[config.mk]
export PLATFORM = asap7
export DESIGN_NAME = alu_req_arbiter
export DESIGN_NICKNAME = d
export VERILOG_FILES = /design/src/rtl/alu_req_arbiter.sv
export SDC_FILE = /design/constraint.sdc
export NUM_CORES = 1
export LEC_CHECK = 0
export BUFFER_PORTS_ARGS = -buffer_cell BUFx2_ASAP7_75t_R
export CORE_UTILIZATION = 55
export CORNER = BC
export DETAILED_ROUTE_END_ITERATION = 7
export PLACE_DENSITY = 0.83
export SYNTH_ARGS = -nofsm -noshare
export SYNTH_HDL_FRONTEND = slang
export SYNTH_SLANG_ARGS = --single-unit
[constraint.sdc]
# times in ps, capacitances in fF
create_clock -name clk -period 586 [get_ports clk]
set_input_delay 117.2 -clock clk [delete_from_list [all_inputs] [get_ports clk]]
set_output_delay 117.2 -clock clk [all_outputs]
set_load 1 [all_outputs]
[src/rtl/alu_req_arbiter.sv]
// Two-requester round-robin front end for a shared clocked ALU.
// Grants one operation at a time, waits out the ALU latency and returns a tagged response.
module alu_req_arbiter #(
  parameter int DATA_W  = 16,
  parameter int FUN_W   = 4,
  parameter int ALU_LAT = 1
) (
  input  logic              clk,
  input  logic              rst_n,
  input  logic              req0_valid,
  output logic              req0_ready,
  input  logic [DATA_W-1:0] req0_a,
  input  logic [DATA_W-1:0] req0_b,
  input  logic [FUN_W-1:0]  req0_fun,
  input  logic              req1_valid,
  output logic              req1_ready,
  input  logic [DATA_W-1:0] req1_a,
  input  logic [DATA_W-1:0] req1_b,
  input  logic [FUN_W-1:0]  req1_fun,
  output logic [DATA_W-1:0] alu_a,
  output logic [DATA_W-1:0] alu_b,
  output logic [FUN_W-1:0]  alu_fun,
  input  logic [DATA_W-1:0] alu_out,
  input  logic [4:0]        alu_flags,
  output logic              rsp_valid,
  input  logic              rsp_ready,
  output logic              rsp_id,
  output logic [DATA_W-1:0] rsp_data,
  output logic [4:0]        rsp_flags,
  output logic              rsp_err
);

  typedef enum logic [1:0] {IDLE = 2'd0, EXEC = 2'd1, RESP = 2'd2} state_t;

  state_t            state_reg, state_next;
  logic              last_reg;
  logic              id_reg;
  logic              rej_reg;
  logic [2:0]        cnt_reg;
  logic [1:0]        valid_vec;
  logic [1:0]        ready_vec;
  logic              winner;
  logic              accept;
  logic              illegal;
  logic [DATA_W-1:0] win_a;
  logic [DATA_W-1:0] win_b;
  logic [FUN_W-1:0]  win_fun;

  assign valid_vec = {req1_valid, req0_valid};

  // On a tie the requester that was not granted last takes the slot.
  always_comb winner = (&valid_vec) ? ~last_reg : valid_vec[1];

  generate
    for (genvar gi = 0; gi < 2; gi++) begin : g_ready
      assign ready_vec[gi] = rst_n && (state_reg == IDLE) && valid_vec[gi] && (winner == 1'(gi));
    end
  endgenerate

  assign req0_ready = ready_vec[0];
  assign req1_ready = ready_vec[1];
  assign accept     = |ready_vec;

  assign win_a   = winner ? req1_a   : req0_a;
  assign win_b   = winner ? req1_b   : req0_b;
  assign win_fun = winner ? req1_fun : req0_fun;

  assign illegal = ((win_fun == FUN_W'(3)) && (win_b == '0)) || (win_fun == {FUN_W{1'b1}});

  assign rsp_valid = (state_reg == RESP);

  always_comb begin
    state_next = state_reg;
    case (state_reg)
      IDLE:    if (accept) state_next = EXEC;
      EXEC:    if (cnt_reg == 3'd0) state_next = RESP;
      RESP:    if (rsp_ready) state_next = IDLE;
      default: state_next = IDLE;
    endcase
  end

  // Rejected ops spend one EXEC cycle with the ALU untouched, so their
  // response timing matches that of a zero-latency operation.
  always_ff @(posedge clk or negedge rst_n) begin
    if (!rst_n) begin
      state_reg <= IDLE;
      last_reg  <= 1'b1;
      id_reg    <= 1'b0;
      rej_reg   <= 1'b0;
      cnt_reg   <= 3'd0;
      alu_a     <= '0;
      alu_b     <= '0;
      alu_fun   <= '0;
      rsp_id    <= 1'b0;
      rsp_data  <= '0;
      rsp_flags <= '0;
      rsp_err   <= 1'b0;
    end else begin
      state_reg <= state_next;
      if (accept) begin
        id_reg   <= winner;
        last_reg <= winner;
        rej_reg  <= illegal;
        if (illegal) begin
          cnt_reg <= 3'd0;
        end else begin
          cnt_reg <= 3'(ALU_LAT);
          alu_a   <= win_a;
          alu_b   <= win_b;
          alu_fun <= win_fun;
        end
      end else if (state_reg == EXEC) begin
        if (cnt_reg == 3'd0) begin
          rsp_id    <= id_reg;
          rsp_data  <= rej_reg ? '0 : alu_out;
          rsp_flags <= rej_reg ? '0 : alu_flags;
          rsp_err   <= rej_reg;
        end else begin
          cnt_reg <= cnt_reg - 3'd1;
        end
      end
    end
  end

endmodule

[asap7_excerpts/config.mk]
# Some lines of asap7/config.mk
# A value set with ?= is a default, which the design's own settings replace.
export DONT_USE_CELLS          = *x1p*_ASAP7* *xp*_ASAP7*
export DONT_USE_CELLS          += SDF* ICG*
export IO_PLACER_H             ?= M4
export IO_PLACER_V             ?= M5
export MIN_ROUTING_LAYER       ?= M2
export MIN_CLK_ROUTING_LAYER   ?= M4
export MAX_ROUTING_LAYER       ?= M7
[asap7_excerpts/tech.lef]
# Some lines of asap7/lef/asap7_tech_1x_201209.lef
LAYER M1
  TYPE ROUTING ;
  DIRECTION VERTICAL ;
  PITCH 0.036 ;
  WIDTH 0.018 ;
END M1
LAYER M2
  TYPE ROUTING ;
  DIRECTION HORIZONTAL ;
  WIDTH 0.018 ;
  PITCH 0.045 0.036 ;
END M2
LAYER M3
  TYPE ROUTING ;
  DIRECTION VERTICAL ;
  PITCH 0.036 ;
  WIDTH 0.018 ;
END M3
LAYER M4
  TYPE ROUTING ;
  DIRECTION HORIZONTAL ;
  PITCH 0.048 ;
  WIDTH 0.024 ;
END M4
LAYER M5
  TYPE ROUTING ;
  DIRECTION VERTICAL ;
  PITCH 0.048 ;
  WIDTH 0.024 ;
END M5
LAYER M6
  TYPE ROUTING ;
  DIRECTION HORIZONTAL ;
  PITCH 0.064 ;
  WIDTH 0.032 ;
END M6
LAYER M7
  TYPE ROUTING ;
  DIRECTION VERTICAL ;
  PITCH 0.064 ;
  WIDTH 0.032 ;
  TYPE ROUTING ;
  DIRECTION VERTICAL ;
END M7
# Some lines of asap7/lef/asap7sc7p5t_28_R_1x_220121a.lef
SITE asap7sc7p5t
  CLASS CORE ;
  SIZE 0.054 BY 0.270 ;
END asap7sc7p5t
[asap7_excerpts/setRC.tcl]
# Some lines of asap7/setRC.tcl
# kohm/um and fF/um, for estimates until the routed wires are extracted.
set_layer_rc -layer M2 -resistance 4.62311E-02 -capacitance 1.84542E-01
set_layer_rc -layer M3 -resistance 3.63251E-02 -capacitance 1.53955E-01
set_layer_rc -layer M4 -resistance 2.03083E-02 -capacitance 1.89434E-01
set_layer_rc -layer M5 -resistance 1.93005E-02 -capacitance 1.71593E-01
set_layer_rc -layer M6 -resistance 1.18619E-02 -capacitance 1.76146E-01
set_layer_rc -layer M7 -resistance 1.25311E-02 -capacitance 1.47030E-01
set_wire_rc -signal -resistance 3.23151E-02 -capacitance 1.73323E-01
set_wire_rc -clock -resistance 5.13971E-02 -capacitance 1.44549E-01
[asap7_excerpts/cells.lib]
/* An excerpt, not the whole library; the values are those that the flow read. Cells: for some kinds
   of gate, the type with the most total area after synthesis (run 1). Some cells of the worst setup
   path after layout (run 1) are included. Some of that path's arcs have their delay table, in full.
   Units and nominal conditions, the same in each file, are given once. Other cells, attributes and
   tables are omitted. */
/* asap7/lib/NLDM/asap7sc7p5t_AO_RVT_FF_nldm_211120.lib.gz */
library (asap7sc7p5t_AO_RVT_FF_nldm_211120) {
  delay_model : table_lookup;
  capacitive_load_unit (1,ff);
  leakage_power_unit : "1pW";
  time_unit : "1ps";
  voltage_unit : "1V";
  input_threshold_pct_fall : 50;
  input_threshold_pct_rise : 50;
  nom_temperature : 0;
  nom_voltage : 0.77;
  output_threshold_pct_fall : 50;
  output_threshold_pct_rise : 50;
  slew_lower_threshold_pct_fall : 10;
  slew_lower_threshold_pct_rise : 10;
  slew_upper_threshold_pct_fall : 90;
  slew_upper_threshold_pct_rise : 90;
  operating_conditions (PVT_0P77V_0C) {
    process : 1;
    temperature : 0;
    voltage : 0.77;
  }
  cell (AOI22x1_ASAP7_75t_R) {
    area : 0.1458;
    leakage_power () {
      value : 122.703;
    }
    pin (Y) {
      direction : output;
      function : "(!A1 * !B1) + (!A1 * !B2) + (!A2 * !B1) + (!A2 * !B2)";
      max_capacitance : 46.08;
    }
    pin (A1) {
      direction : input;
      capacitance : 1.19891;
    }
    pin (A2) {
      direction : input;
      capacitance : 1.33496;
    }
    pin (B1) {
      direction : input;
      capacitance : 1.10319;
    }
    pin (B2) {
      direction : input;
      capacitance : 1.24856;
    }
  }
}
/* asap7/lib/NLDM/asap7sc7p5t_INVBUF_RVT_FF_nldm_220122.lib.gz */
library (asap7sc7p5t_INVBUF_RVT_FF_nldm_211120) {
  lu_table_template (delay_template_7x7_x1) {
    variable_1 : input_net_transition;
    variable_2 : total_output_net_capacitance;
  }
  cell (BUFx2_ASAP7_75t_R) {
    area : 0.0729;
    pin (Y) {
      direction : output;
      function : "A";
      max_capacitance : 92.16;
      timing () {
        related_pin : "A";
        timing_sense : positive_unate;
        timing_type : combinational;
        cell_fall (delay_template_7x7_x1) {
          index_1 ("5, 10, 20, 40, 80, 160, 320");
          index_2 ("1.44, 2.88, 5.76, 11.52, 23.04, 46.08, 92.16");
          values ( \
            "13.3951, 15.6055, 19.421, 26.363, 39.8217, 66.6058, 120.096", \
            "15.033, 17.2451, 21.0313, 27.9712, 41.4448, 68.2199, 121.71", \
            "18.1586, 20.3794, 24.1683, 31.066, 44.5322, 71.325, 124.821", \
            "22.9131, 25.2633, 29.1814, 36.1697, 49.6531, 76.4239, 129.922", \
            "29.5341, 32.0679, 36.0939, 43.2757, 56.7233, 83.4518, 136.725", \
            "38.7051, 41.5085, 45.8997, 53.2235, 66.7106, 93.3994, 146.873", \
            "51.8613, 55.0698, 59.9474, 67.7138, 81.4166, 108.192, 161.789" \
          );
        }
      }
    }
    pin (A) {
      direction : input;
      capacitance : 0.577042;
    }
  }
}
/* asap7/lib/NLDM/asap7sc7p5t_OA_RVT_FF_nldm_211120.lib.gz */
library (asap7sc7p5t_OA_RVT_FF_nldm_211120) {
  lu_table_template (delay_template_7x7_x1) {
    variable_1 : input_net_transition;
    variable_2 : total_output_net_capacitance;
  }
  cell (OA211x2_ASAP7_75t_R) {
    area : 0.11664;
    leakage_power () {
      value : 109.87;
    }
    pin (Y) {
      direction : output;
      function : "(A1 * B * C) + (A2 * B * C)";
      max_capacitance : 92.16;
    }
    pin (A1) {
      direction : input;
      capacitance : 0.541166;
    }
    pin (A2) {
      direction : input;
      capacitance : 0.570419;
    }
    pin (B) {
      direction : input;
      capacitance : 0.437017;
    }
    pin (C) {
      direction : input;
      capacitance : 0.447261;
    }
  }
  cell (OAI21x1_ASAP7_75t_R) {
    area : 0.11664;
    pin (Y) {
      direction : output;
      function : "(!A1 * !A2) + (!B)";
      max_capacitance : 46.08;
      timing () {
        related_pin : "A2";
        timing_sense : negative_unate;
        timing_type : combinational;
        cell_fall (delay_template_7x7_x1) {
          index_1 ("5, 10, 20, 40, 80, 160, 320");
          index_2 ("0.72, 1.44, 2.88, 5.76, 11.52, 23.04, 46.08");
          values ( \
            "6.1407, 7.62529, 10.5357, 16.291, 27.7669, 50.6991, 96.5487", \
            "7.03989, 8.62288, 11.5487, 17.3292, 28.7951, 51.7664, 97.5718", \
            "8.36556, 10.1542, 13.3661, 19.3591, 30.8321, 53.7934, 99.5353", \
            "10.1684, 12.3779, 16.1787, 22.8269, 34.9538, 57.8568, 103.512", \
            "12.2802, 15.118, 19.957, 28.0669, 41.8763, 65.9036, 111.606", \
            "14.4928, 18.3007, 24.6923, 35.2034, 52.0272, 79.6169, 127.832", \
            "16.2646, 21.3055, 29.7408, 43.5864, 65.4117, 99.0525, 155.253" \
          );
        }
      }
    }
    pin (A1) {
      direction : input;
      capacitance : 1.23921;
    }
    pin (A2) {
      direction : input;
      capacitance : 1.07892;
    }
    pin (B) {
      direction : input;
      capacitance : 1.37889;
    }
  }
}
/* asap7/lib/NLDM/asap7sc7p5t_SEQ_RVT_FF_nldm_220123.lib */
library (asap7sc7p5t_SEQ_RVT_FF_nldm_220123) {
  cell (DFFASRHQNx1_ASAP7_75t_R) {
    area : 0.37908;
    leakage_power () {
      value : 190.671;
    }
    pin (QN) {
      direction : output;
      function : "IQN";
      max_capacitance : 46.08;
    }
    pin (CLK) {
      direction : input;
      capacitance : 0.503152;
    }
    pin (D) {
      direction : input;
      capacitance : 0.623429;
    }
    pin (RESETN) {
      direction : input;
      capacitance : 0.802909;
    }
    pin (SETN) {
      direction : input;
      capacitance : 1.16446;
    }
    ff (IQN,IQNN) {
      clear : "!SETN";
      clocked_on : "CLK";
      next_state : "!D";
      preset : "!RESETN";
    }
  }
}
== Yosys cells after proc, flatten, opt, wreduce, memory -nomap -nowiden ==
Cells that the tools add are included.

* Add/subtract/negate cells: 1
* Equal/unequal tests: 8
* Muxes and demuxes: 14
* Bitwise operators: 4
* Reduce and logical (&&, ||, !) cells: 17

{| class="wikitable"
|+ Operator list
! operator !! count
|-
| $mux 16 || 3
|-
| $logic_not 16->1 || 1
|-
| $mux 3 || 3
|-
| $logic_and 1x1->1 || 6
|-
| $mux 2 || 3
|-
| $ne 2x2->1 const B || 3
|-
| $pmux 2 s3 || 1
|-
| $reduce_and 2->1 || 3
|-
| $reduce_and 3->1 || 2
|-
| $mux 5 || 1
|-
| $eq 4x2->1 const B || 1
|-
| $eq 4x4->1 const B || 1
|-
| $mux 4 || 1
|-
| $not 1->1 || 4
|-
| $logic_not 3->1 || 1
|-
| $sub 3x1->3 const B || 1
|-
| $eq 2x1->1 const B || 1
|-
| $eq 2x2->1 const B || 1
|-
| $logic_not 2->1 || 1
|-
| $mux 1 || 2
|-
| $ne 2x1->1 const B || 1
|-
| $reduce_bool 2->1 || 1
|-
| $reduce_or 2->1 || 1
|-
| $logic_or 1x1->1 || 1
|}

* Register bits: 67
* Input bits: 98
* Output and inout port bits: 62
* Word-level logic and storage cells: 56

== Depth between registers and ports, before layout ==
Gate-level depths: netlist (run 1).

* Word-level depth: 8
* Gate-level depth with buffers: 10

== Worst setup path after synthesis (run 1) ==
Ideal clock, no wire load.

* Path type: input port to output port
* Start: in req0_valid
* End: out req0_ready
* Arrival time: 210.1 ps
* Setup slack: 258.7 ps
* Stages on the path: 6
* Cells stage by stage: BUFx6f > INVx5 > OAI21x1 > BUFx6f > BUFx2 > AND3x1

* Longest elaborated chain between the ends: 4

{| class="wikitable"
|+ RTL lines
! item !! line !! RTL
|-
| start: declaration || 10 || <nowiki>input logic req0_valid,</nowiki>
|-
| $reduce_and 2->1 || 52 || <nowiki>always_comb winner = (&valid_vec) ? ~last_reg : valid_vec[1];</nowiki>
|-
| $mux 1 || 52 ||
|-
| $not 1->1 || 56 || <nowiki>assign ready_vec[gi] = rst_n && (state_reg == IDLE) && valid_vec[gi] && (winner == 1'(gi));</nowiki>
|-
| $logic_and 1x1->1 (*) || 56 ||
|-
| end: declaration || 11 || <nowiki>output logic req0_ready,</nowiki>
|}

Mark *: on every way between the ends. The rest lies on a longest branch, timed or not.

== Worst setup path in the final report (run 1) ==
* Start: in req0_valid
* End: reg alu_b[10]

* Longest elaborated chain between the ends: 8

{| class="wikitable"
|+ RTL lines
! item !! line !! RTL
|-
| $reduce_and 2->1 || 52 ||
|-
| $mux 1 || 52 ||
|-
| $mux 16 / $mux 4 (equally long branches) || 65, 66 ||
|-
| $logic_not 16->1 / $eq 4x2->1 (equally long branches) || 68 || <nowiki>assign illegal = ((win_fun == FUN_W'(3)) && (win_b == '0)) || (win_fun == {FUN_W{1'b1}});</nowiki>
|-
| $logic_and 1x1->1 || 68 ||
|-
| $logic_or 1x1->1 || 68 ||
|-
| $not 1->1 (no line) || -- ||
|-
| $reduce_and 2->1 (no line) || -- ||
|-
| end signal: assignment || 109 || <nowiki>alu_b <= win_b;</nowiki>
|-
| end: declaration || 21 || <nowiki>output logic [DATA_W-1:0] alu_b,</nowiki>
|}

Several ways; a longest one is shown, not always the timed one.
A chain may end at the register's enable or synchronous reset.

== Cells and area after synthesis (run 1), for the excerpt's cell types ==
{| class="wikitable"
|+ Instances and area
! library cell !! count !! area of all instances (um^2)
|-
| DFFASRHQNx1 || 67 || 25.398
|-
| AOI22x1 || 32 || 4.666
|-
| OA211x2 || 37 || 4.316
|-
| BUFx2 || 17 || 1.239
|-
| OAI21x1 || 4 || 0.467
|-
| types not in the excerpt (22) || 250 || 19.610
|-
| total || 407 || 55.696
|}

== Slew, load and delay along the final worst setup path (run 1) ==
Extracted parasitics: loads include the wires, and delays are computed at the effective capacitance, not at the whole load.

* Path type: input port to flip-flop
* Input arrival: 117.2 ps

{| class="wikitable"
|+ Arcs
! library cell !! timing arc !! edges !! input wire delay (ps) !! input transition (ps) !! load capacitance (fF) !! arc delay (ps) !! output arrival (ps)
|-
| BUFx2 || A to Y || fall to fall || 0.1 || 0.2 || 8.92 || 21.0 || 138.3
|-
| INVx5 || A to Y || fall to rise || 1.5 || 27.2 || 4.48 || 10.2 || 149.9
|-
| OAI21x1 || A2 to Y || rise to fall || 0.3 || 12.6 || 17.59 || 40.1 || 190.3
|-
| BUFx3 || A to Y || fall to fall || 1.0 || 88.8 || 14.05 || 39.8 || 231.0
|-
| AO21x1 || A2 to Y || fall to fall || 2.5 || 31.0 || 2.05 || 23.3 || 256.8
|-
| OR4x1 || D to Y || fall to fall || 0.1 || 14.3 || 3.54 || 36.2 || 293.1
|-
| OR3x1 || A to Y || fall to fall || 0.3 || 24.8 || 15.76 || 58.7 || 352.1
|-
| BUFx3 || A to Y || fall to fall || 0.3 || 87.6 || 29.21 || 50.0 || 402.4
|-
| AOI22x1 || B2 to Y || fall to rise || 7.1 || 61.0 || 0.87 || 17.1 || 426.6
|}

* Arrival time: 426.7 ps
* Data required time: 615.8 ps
* Setup slack: 189.1 ps

==> results of run 1 <==
==> power by group <==
group	internal, mW	leakage [nW]	total (mW)	switching (mW)
Sequential	0.296	7.84	0.362	0.0665
Clock	0.0486	1.00	0.107	0.0579
Combinational	0.193	24.8	0.379	0.186
Total	0.538	33.6	0.848	0.310
==> per-stage QoR <==
| stage | std cells | hold slack [ps] |
|---|---|---|
| global placement | 680 | 38.27 |
| floorplan | 473 | 37.17 |
| finish | 694 | 38.48 |
| CTS | 694 | 38.63 |
| global route | 694 | 39.96 |
| detailed placement | 680 | 38.52 |
==> layer usage <==
layer  wire length, um  up-vias
M6                   0        0
M5                  92        0
M4                 162       96
M3                 569      373
M1                   -     1702
M2                 438     2359
M7                   0        -
==> kinds of logic after synthesis <==
| logic type | synth area share (%) |
|---|---|
| buffers and inverters | 13.77 |
| AO/OA/AOI/OAI | 24.24 |
| AND/OR/NAND/NOR | 16.31 |
| flip-flops | 45.60 |
| other | 0.07853 |
==> layout by cell type (no fill, tap or decap), types with 2 or more instances in the layout <==
master         n
NAND2x1       39
BUFx3          5
AND2x2         5
OA21x2         7
AOI22x1       32
NOR2x1         4
BUFx2        170
OAI21x1        4
INVx1         96
OA211x2       37
OR5x1          2
TIEHIx1       67
OR4x1          9
AOI21x1        5
DFFASRHQNx1   67
AND5x2         2
OR3x1          5
AND3x1        27
BUFx12         2
AO21x1        30
==> final timing paths <==
kind / to / from / slack [ps] / cells after the start
max in group asynchronous: last_reg / rst_n / 420 / 2
hold reg to reg: alu_a[3] / alu_a[3] / 38 / 1
hold / removal: alu_a[3] / alu_a[3] / 38 / 1
min in group asynchronous: alu_a[8] / rst_n / 102 / 2
setup reg to reg: alu_b[10] / last_reg / 224 / 7
setup / recovery: alu_b[10] / req0_valid / 189 / 9
==> synth_stat cells (all sizes together) (4+ instances only) <==
cell type  count
DFFASRHQN     67
OAI21          4
AO21          30
AOI22         32
NAND2         39
OA211         37
OR4            9
AND2           5
OA21           7
AOI21          5
NOR2           4
OR3            5
AND3          27
BUF           30
INV           97
==> layout make-up <==
class / count / area, um^2 / area share [%]
sequential: 67 / 25.40 / 35.85
multi-input combinational: 212 / 22.58 / 31.88
timing repair buffer: 165 / 12.17 / 17.18
inverter: 97 / 4.301 / 6.071
tie: 67 / 2.931 / 4.137
tap: 72 / 2.100 / 2.964
clock buffer: 13 / 1.268 / 1.790
clock inverter: 1 / 0.08748 / 0.1235
==> summary.md, run 1 <==
| Metric | Value |
|---|---|
| Max incr delay on CP | `59 ps` |
| Layout cell share with drive strength beyond 1 | `37.30%` |
| # Post-CTS Setup Buffers | `0` |
| Slew HR | `a little under half` |
| Top FF cell, synth | `DFFASRHQNx1` |
| Initial core utilization | `57.36%` |
| Delay-heaviest family, CP | `buffers and inverters` |
| Final max-slew violation count | `0` |
| Cell taking the most area after synthesis | `DFFASRHQNx1` |
| Outcome | `complete, no violations` |
| Post-layout nets | `717` |
| Register area share after synthesis | `45.60%` |
| Drt first pass iters | `4` |
| Post-route ant nets | `0` |
| Largest net degree at the start of global routing | `between 60 and 70` |
| Maxcap violations | `0` |
| Fill cells | `between 500 and 600` |
| CTS tree | `built` |
| Total wire length | `1262 um` |
| Most used routing layer | `M2` |
| Fin area | `70.84 um^2` |
| Clk buf depth | `2` |
| Worst slew pin tran | `170.3 ps` |
| Slowest cell on the critical path | `OR3x1` |
| Crit-path most repeated cell | `BUFx3` |
| M4 GRT Util | `approximately 4.5%` |
| Hold_buf cts | `0` |
| Mapped cell area | `55.70 um^2` |
| Crit end category | `register` |
| Post-route clock period utilization | `around two thirds` |
| Worst Hold Class | `reg2reg` |
| VDD IR-drop max | `0.004204 V` |
| Die width | `12.06 um` |
| Ys Warns | `1` |
| Worst Path Required | `616 ps` |
| Mapped Cells | `407` |
| Biggest regs | `alu_a: 16 flops, alu_b: 16 flops, rsp_data: 16 flops` |
| # IOs | `between 150 and 200` |
| Count of final setup violators | `0` |
| Synth Area per Inst | `approximately 0.14 um^2` |
| Cell Pwr Density | `11,970 nW/um^2` |
| Cts bufs inserted | `9` |
| Skew-Pair Late Insertion Delay | `45 ps` |
| First-pass GRT wire length | `2033 um` |
| Die area | `145.5 um^2` |
| RSZ-0062 raised after global routing | `false` |
| TNS Setup | `0 ps` |
| Worst Clk Skew | `3.744 ps` |
| Crit start category | `input port` |
| Dpl hpwl | `994 um` |
| DRC | `0` |
| Number of DRC markers in iteration 0 | `140` |
| Worst Path Buf+Inv | `4` |
| Highest clock rate | `2520 MHz` |
| Vias in the first global route | `4,401` |
| Synth top area share | `a little under half` |
| Most area-consuming cells after synthesis | `DFFASRHQNx1 46%, AOI22x1 8.4%, OA211x2 7.7%` |
| Post-DP Area | `69.49 um^2` |
| Pre-CTS worst setup slack | `148.4 ps` |
| Vias per cell | `6.527` |
| Fin crit period | `396.9 ps` |
| GR Util M3 | `20.02%` |
| Post-cts sizing count | `0` |
| Area growth syn-to-layout | `27.20%` |
| Fin util | `72.96%` |
| Area of the core | `97.10 um^2` |
| Clock transition at path regs | `23 ps` |
| Max H-tree Level | `3` |
| Synthesized flop and latch total | `67` |
| GRT Overall Usage | `10.66%` |
| Critical setup path kind | `in2reg` |
| Final Power | `0.8480 mW` |
| Final Hold Viols | `0` |
| Routed WL per cell | `approximately 1.8 um` |
| Asr flop ratio synth | `100.0%` |
| CP cell instances | `BUFx2, INVx5, OAI21x1, BUFx3, AO21x1, OR4x1, OR3x1, BUFx3, AOI22x1` |
| Total overflow reported by the global router | `0` |
| Via count | `between 4,000 and 5,000` |
| CTS sink cnt | `67` |
| Gpl congestion | `0.5599` |
| Die H | `~12 um` |
| Worst EP arrival | `~430 ps` |
| Final WS setup | `189.1 ps` |
| Root Driver | `BUFx2` |
| # port buffers | `159` |
| Rows | `36` |
| Post-synthesis cell type count | `27` |
| Pleak | `33.61 nW` |
| Routing usage on M2 | `23.23%` |
| N_diodes | `0` |
| Worst-path fanout max | `21` |
Power figures use the tool's default switching activity.
==> inputs of run 2 (changes only) <==
--- a/config.mk
+++ b/config.mk
@@ -6,10 +6,10 @@
 export NUM_CORES = 1
 export LEC_CHECK = 0
 export BUFFER_PORTS_ARGS = -buffer_cell BUFx2_ASAP7_75t_R
-export CORE_UTILIZATION = 55
+export CORE_UTILIZATION = 46
 export CORNER = BC
 export DETAILED_ROUTE_END_ITERATION = 7
-export PLACE_DENSITY = 0.83
+export PLACE_DENSITY = 0.74
 export SYNTH_ARGS = -nofsm -noshare
 export SYNTH_HDL_FRONTEND = slang
 export SYNTH_SLANG_ARGS = --single-unit
==> constraint.sdc (replaced) <==
# times in ps, capacitances in fF
create_clock -name clk -period 331 [get_ports clk]
set_input_delay 66.2 -clock clk [delete_from_list [all_inputs] [get_ports clk]]
set_output_delay 66.2 -clock clk [all_outputs]
set_load 1 [all_outputs]
==> summary.md, run 2 (synthesis results as in run 1) <==
| Metric | Value |
|---|---|
| Outcome | `complete, no violations` |
| Register area | `25.40 um^2` |
| Worst EP arrival | `approximately 230 ps` |
| Root Driver | `BUFx4` |
| Hold_buf cts | `0` |
| M2 Routed Length | `425 um` |
| Die H | `13.00 um` |
| Fill cells | `646` |
| Area of the core | `118.4 um^2` |
| Fin area | `71.72 um^2` |
| # IOs | `160` |
| Maxcap violations | `0` |
| Gpl congestion | `0.5238` |
| # Post-CTS Setup Buffers | `0` |
| Slew HR | `49.47%` |
| Post-route ant nets | `0` |
| Total overflow reported by the global router | `0` |
| Worst Hold Class | `in2reg` |
| Crit end category | `output pin` |
| Count of final setup violators | `0` |
| Clk buf depth | `2` |
| Rows | `40` |
| WL M4 | `between 150 and 200 um` |
| Worst Path Required | `265 ps` |
| Vias in the first global route | `4,272` |
| Commonest non-fill, non-tap cell in the layout | `BUFx2` |
| Initial core utilization | `~47%` |
| CTS sink cnt | `67` |
| Post-cts sizing count | `0` |
| Highest clock rate | `between 3000 and 4000 MHz` |
| Crit start category | `register` |
| Fin crit period | `293.7 ps` |
| # port buffers | `159` |
| Vias per cell | `6.312` |
| Post-layout nets | `720` |
| Routed WL per cell | `1.765 um` |
| Most frequent cells in the layout | `162 x BUFx2, 96 x INVx1, 67 x DFFASRHQNx1, 67 x TIEHIx1, 39 x NAND2x1` |
| Post-DP Area | `70.04 um^2` |
| Area occupied by multi-input gates | `about 23 um^2` |
| Post-route clock period utilization | `88.74%` |
| Worst-path fanout max | `17` |
| Max H-tree Level | `3` |
| Worst slew pin tran | `161.7 ps` |
| Die area | `169.1 um^2` |
| DRC | `0` |
| Cts bufs inserted | `9` |
| Critical setup path kind | `reg2out` |
| Layout cell share with drive strength beyond 1 | `37.70%` |
| Dpl hpwl | `988.2 um` |
| Drt first pass iters | `3` |
| Final max-slew violation count | `0` |
| CTS tree | `built` |
| Cell Pwr Density | `21,320 nW/um^2` |
| Largest net degree at the start of global routing | `68` |
| Final WS setup | `between 30 and 40 ps` |
| Pleak | `34.45 nW` |
| Area growth syn-to-layout | `28.77%` |
| Clock transition at path regs | `15 ps` |
| Pre-CTS worst setup slack | `51.37 ps` |
| GRT Overall Usage | `9.122%` |
| First-pass GRT wire length | `~2000 um` |
| Die width | `between 10 and 15 um` |
| Via count | `~4,500` |
| RSZ-0062 raised after global routing | `false` |
| TNS Setup | `0 ps` |
| Total wire length | `approximately 1200 um` |
| M3 WL | `586 um` |
| VDD IR-drop max | `0.008034 V` |
| Final Hold Viols | `0` |
| Biggest regs | `alu_a: 16 flops, alu_b: 16 flops, rsp_data: 16 flops` |
| Skew-Pair Late Insertion Delay | `46 ps` |
| N_diodes | `0` |
| Worst Clk Skew | `3.060 ps` |
| Number of DRC markers in iteration 0 | `107` |
run 2: changes by cell type in the layout (fill, tap and decap cells not counted):
cell and delta:
BUFx6f +1, INVx4 -1, BUFx4 +9, BUFx2 -8
INVx3 +1, BUFx3 +2
run 2: path summary, 6_finish.rpt:
kind | start | endpoint | slack (ps) | cells past startpoint
min in group asynchronous | rst_n | state_reg[1] | 57 | 2
worst max-delay path | last_reg | req0_ready | 37 | 4
worst min register to register | alu_a[5] | alu_a[5] | 39 | 1
worst min-delay path | rsp_ready | state_reg[1] | 38 | 3
max in group asynchronous | rst_n | last_reg | 217 | 2
worst max register to register | last_reg | alu_a[2] | 75 | 6
run 2: stage by stage:
| stage | instances | util [%] | hold slack, ps | total power, mW |
|---|---|---|---|---|
| final | 706 | 60.58 | 38.18 | 1.529 |
| after global routing | 706 | 60.58 | 36.59 | 1.590 |
| after CTS | 706 | 60.58 | 36.71 | 1.537 |
| after detailed placement | 691 | 59.16 | 38.36 | 1.321 |
| after global placement | 691 | 59.16 | 38.47 | 1.314 |
| after floorplan | 473 | - | 37.17 | 1.102 |
run 2: critical path: stages (launching register included):
cell and delay (ps):
DFFASRHQNx1 61, OAI21x1 43, BUFx3 34, AND3x1 23
BUFx2 14
run 2: area by class of cell:
cell class	count	share of cell area, %
Sequential cell	67	35.41
Multi-Input combinational cell	212	31.49
Timing Repair Buffer	168	17.42
Inverter	97	5.997
Tie cell	67	4.086
Tap cell	80	3.253
Clock buffer	14	2.236
Clock inverter	1	0.1016
run 2: per-layer routing:
metal | vias to the layer above | share of wire, % | track usage [%]
M3 | 327 | 47 | 17.83
M2 | 2324 | 34 | 19.99
M1 | 1709 | - | -
M6 | 0 | 0 | 0
M5 | 0 | 6.3 | 4.004
M4 | 96 | 12 | 3.230
M7 | - | 0 | 0
run 2: report_power, final:
group	total, mW	internal, mW	switching, mW
clock network	0.220	0.118	0.101
registers	0.640	0.526	0.114
logic	0.670	0.343	0.327
total	1.53	0.986	0.543
==> inputs of run 3 (changes only) <==
--- a/config.mk
+++ b/config.mk
@@ -8,8 +8,11 @@
 export BUFFER_PORTS_ARGS = -buffer_cell BUFx2_ASAP7_75t_R
 export CORE_UTILIZATION = 46
 export CORNER = BC
+export CTS_BUF_LIST = BUFx4_ASAP7_75t_R BUFx8_ASAP7_75t_R BUFx16f_ASAP7_75t_R
 export DETAILED_ROUTE_END_ITERATION = 7
+export GPL_TIMING_DRIVEN = 0
 export PLACE_DENSITY = 0.74
+export SETUP_SLACK_MARGIN = 50.0
 export SYNTH_ARGS = -nofsm -noshare
 export SYNTH_HDL_FRONTEND = slang
 export SYNTH_SLANG_ARGS = --single-unit
==> summary.md, run 3 (synthesis results as in run 1) <==
| Metric | Value |
|---|---|
| Max H-tree Level | `3` |
| Vias in the first global route | `4,510` |
| Capturing point of the worst reg2reg path | `alu_b[13]` |
| CTS tree | `built` |
| Total overflow reported by the global router | `0` |
| Fill cells | `686` |
| Most frequent cells in the layout | `173 x BUFx2, 96 x INVx1, 67 x DFFASRHQNx1, 67 x TIEHIx1, 39 x NAND2x1` |
| CP endpoint | `req0_ready` |
| RSZ-0062 raised after global routing | `false` |
| Maxcap violations | `0` |
| Pleak | `between 30 and 40 nW` |
| Count of final setup violators | `0` |
| Worst-path fanout max | `10` |
| GR Util M3 | `between 10% and 20%` |
| FF-to-FF path depth | `8` |
| Layout cell share with drive strength beyond 1 | `39.63%` |
| Fin crit period | `between 200 and 300 ps` |
| Skew-Pair Late Insertion Delay | `46 ps` |
| First-pass GRT wire length | `2051 um` |
| Vias per cell | `6.331` |
| Post-route ant nets | `0` |
| # Post-CTS Setup Buffers | `0` |
| Worst Path Required | `265 ps` |
| Crit end category | `output pin` |
| # IOs | `160` |
| M4 GRT Util | `3.661%` |
| Post-route clock period utilization | `a little over 80%` |
| Routing usage on M2 | `20.24%` |
| VDD IR-drop max | `0.008104 V` |
| Root Driver | `BUFx4` |
| Final Hold Viols | `0` |
| Final max-slew violation count | `0` |
| Routed WL per cell | `1.799 um` |
| Non-filler cells, final | `726` |
| Area growth syn-to-layout | `32.83%` |
| Number of DRC markers in iteration 0 | `92` |
| Clock transition at path regs | `17 ps` |
| CTS sink cnt | `67` |
| Dpl hpwl | `1055 um` |
| Total wire length | `~1300 um` |
| Pre-CTS worst setup slack | `-15.95 ps` |
| Crit start category | `register` |
| Placed cells | `a little over 700` |
| Worst Hold Class | `in2async` |
| Commonest non-fill, non-tap cell in the layout | `BUFx2` |
| Drt first pass iters | `3` |
| N_diodes | `0` |
| Initial core utilization | `47.04%` |
| CP Launch Point | `last_reg` |
| Highest clock rate | `3699 MHz` |
| Cts bufs inserted | `9` |
| Critical setup path kind | `reg2out` |
| Rows | `40` |
| RR Startpoint | `last_reg` |
| Worst EP arrival | `a little over 200 ps` |
| Post-layout nets | `around 740` |
| Worst slew pin tran | `~110 ps` |
| GRT Overall Usage | `9.476%` |
| Area of the core | `about 120 um^2` |
| R2R setup slack | `90 ps` |
| Slew HR | `between 60% and 70%` |
| Clk buf depth | `2` |
| Outcome | `complete, no violations` |
| Die H | `13.00 um` |
| Largest net degree at the start of global routing | `69` |
| Worst Clk Skew | `3.112 ps` |
| Biggest regs | `alu_a: 16 flops, alu_b: 16 flops, rsp_data: 16 flops` |
| # port buffers | `approximately 160` |
| Via count | `4,596` |
| Most used routing layer | `M2` |
| Final WS setup | `60.64 ps` |
| Die width | `13.00 um` |
| Gpl congestion | `between 0.5 and 0.6` |
| Cell Pwr Density | `20,960 nW/um^2` |
| DRC | `0` |
| Die area | `169.1 um^2` |
## run 3: cell types whose count changed in the layout (fill, tap and decap cells not counted), moves of 2 or more
cell     before  now
BUFx2       162  173
BUFx3         7    1
BUFx6f        2    7
BUFx12f       0    3
INVx3         1    4
BUFx12        2    0
BUFx4f        0    2
## run 3: critical path, stage by stage (launching register included)
cell	delay, ps
DFFASRHQNx1	42
BUFx4f	19
OAI21x1	17
BUFx6f	19
BUFx2	24
AND3x1	20
BUFx2	14
## run 3: per-stage QoR
| stage | hold WS, ps | area (um^2) | total power, mW | TNS [ps] | utilization (%) |
|---|---|---|---|---|---|
| global route | 30.68 | 73.98 | 1.612 | 0 | 62.49 |
| detailed placement | 38.37 | 72.36 | 1.357 | -313.3 | 61.12 |
| CTS | 33.54 | 73.96 | 1.561 | 0 | 62.48 |
| floorplan | 37.17 | 58.58 | 1.102 | 0 | - |
| finish | 30.39 | 73.98 | 1.551 | 0 | 62.49 |
| global placement | 38.21 | 72.36 | 1.346 | -300.8 | 61.12 |
## run 3: metal layers
metal,wire length (um),up-vias
M6,0,0
M3,596,314
M7,0,-
M5,98,0
M1,-,1748
M2,465,2427
M4,145,107
## run 3: what timing repair did
item,in CTS,in global routing
endpoints found under the setup margin,36,2
pin swaps,0,0
cloned,0,0
gates resized for setup,2,2
hold buffers,0,0
## run 3: how the worst min path moves through the flow
stage	start	to	slack, ps
6_report	rst_n	alu_a[9]	30
5_1_grt	rst_n	alu_a[9]	31
4_1_cts	rsp_ready	state_reg[1]	34
3_5_place_dp	alu_b[13]	alu_b[13]	38
3_3_place_gp	alu_a[15]	alu_a[15]	38
2_1_floorplan	alu_a[14]	alu_a[14]	37
## run 3: area by class of cell
type | instances | area, um^2 | area share [%]
Clock inverter | 6 | 0.4811 | 0.6504
Clock buffer | 10 | 1.094 | 1.478
Inverter | 97 | 4.301 | 5.814
Timing Repair Buffer | 157 | 11.49 | 15.53
Buffer | 30 | 3.368 | 4.553
Multi-Input combinational cell | 212 | 22.58 | 30.53
Sequential cell | 67 | 25.40 | 34.33
Tap cell | 80 | 2.333 | 3.153
Tie cell | 67 | 2.931 | 3.961
## run 3: report_power, final
part | leakage (nW) | total (mW) | internal, mW | switching, mW
combinational | 28.5 | 0.724 | 0.366 | 0.358
sequential | 7.84 | 0.620 | 0.524 | 0.0956
clock | 1.18 | 0.207 | 0.0888 | 0.118
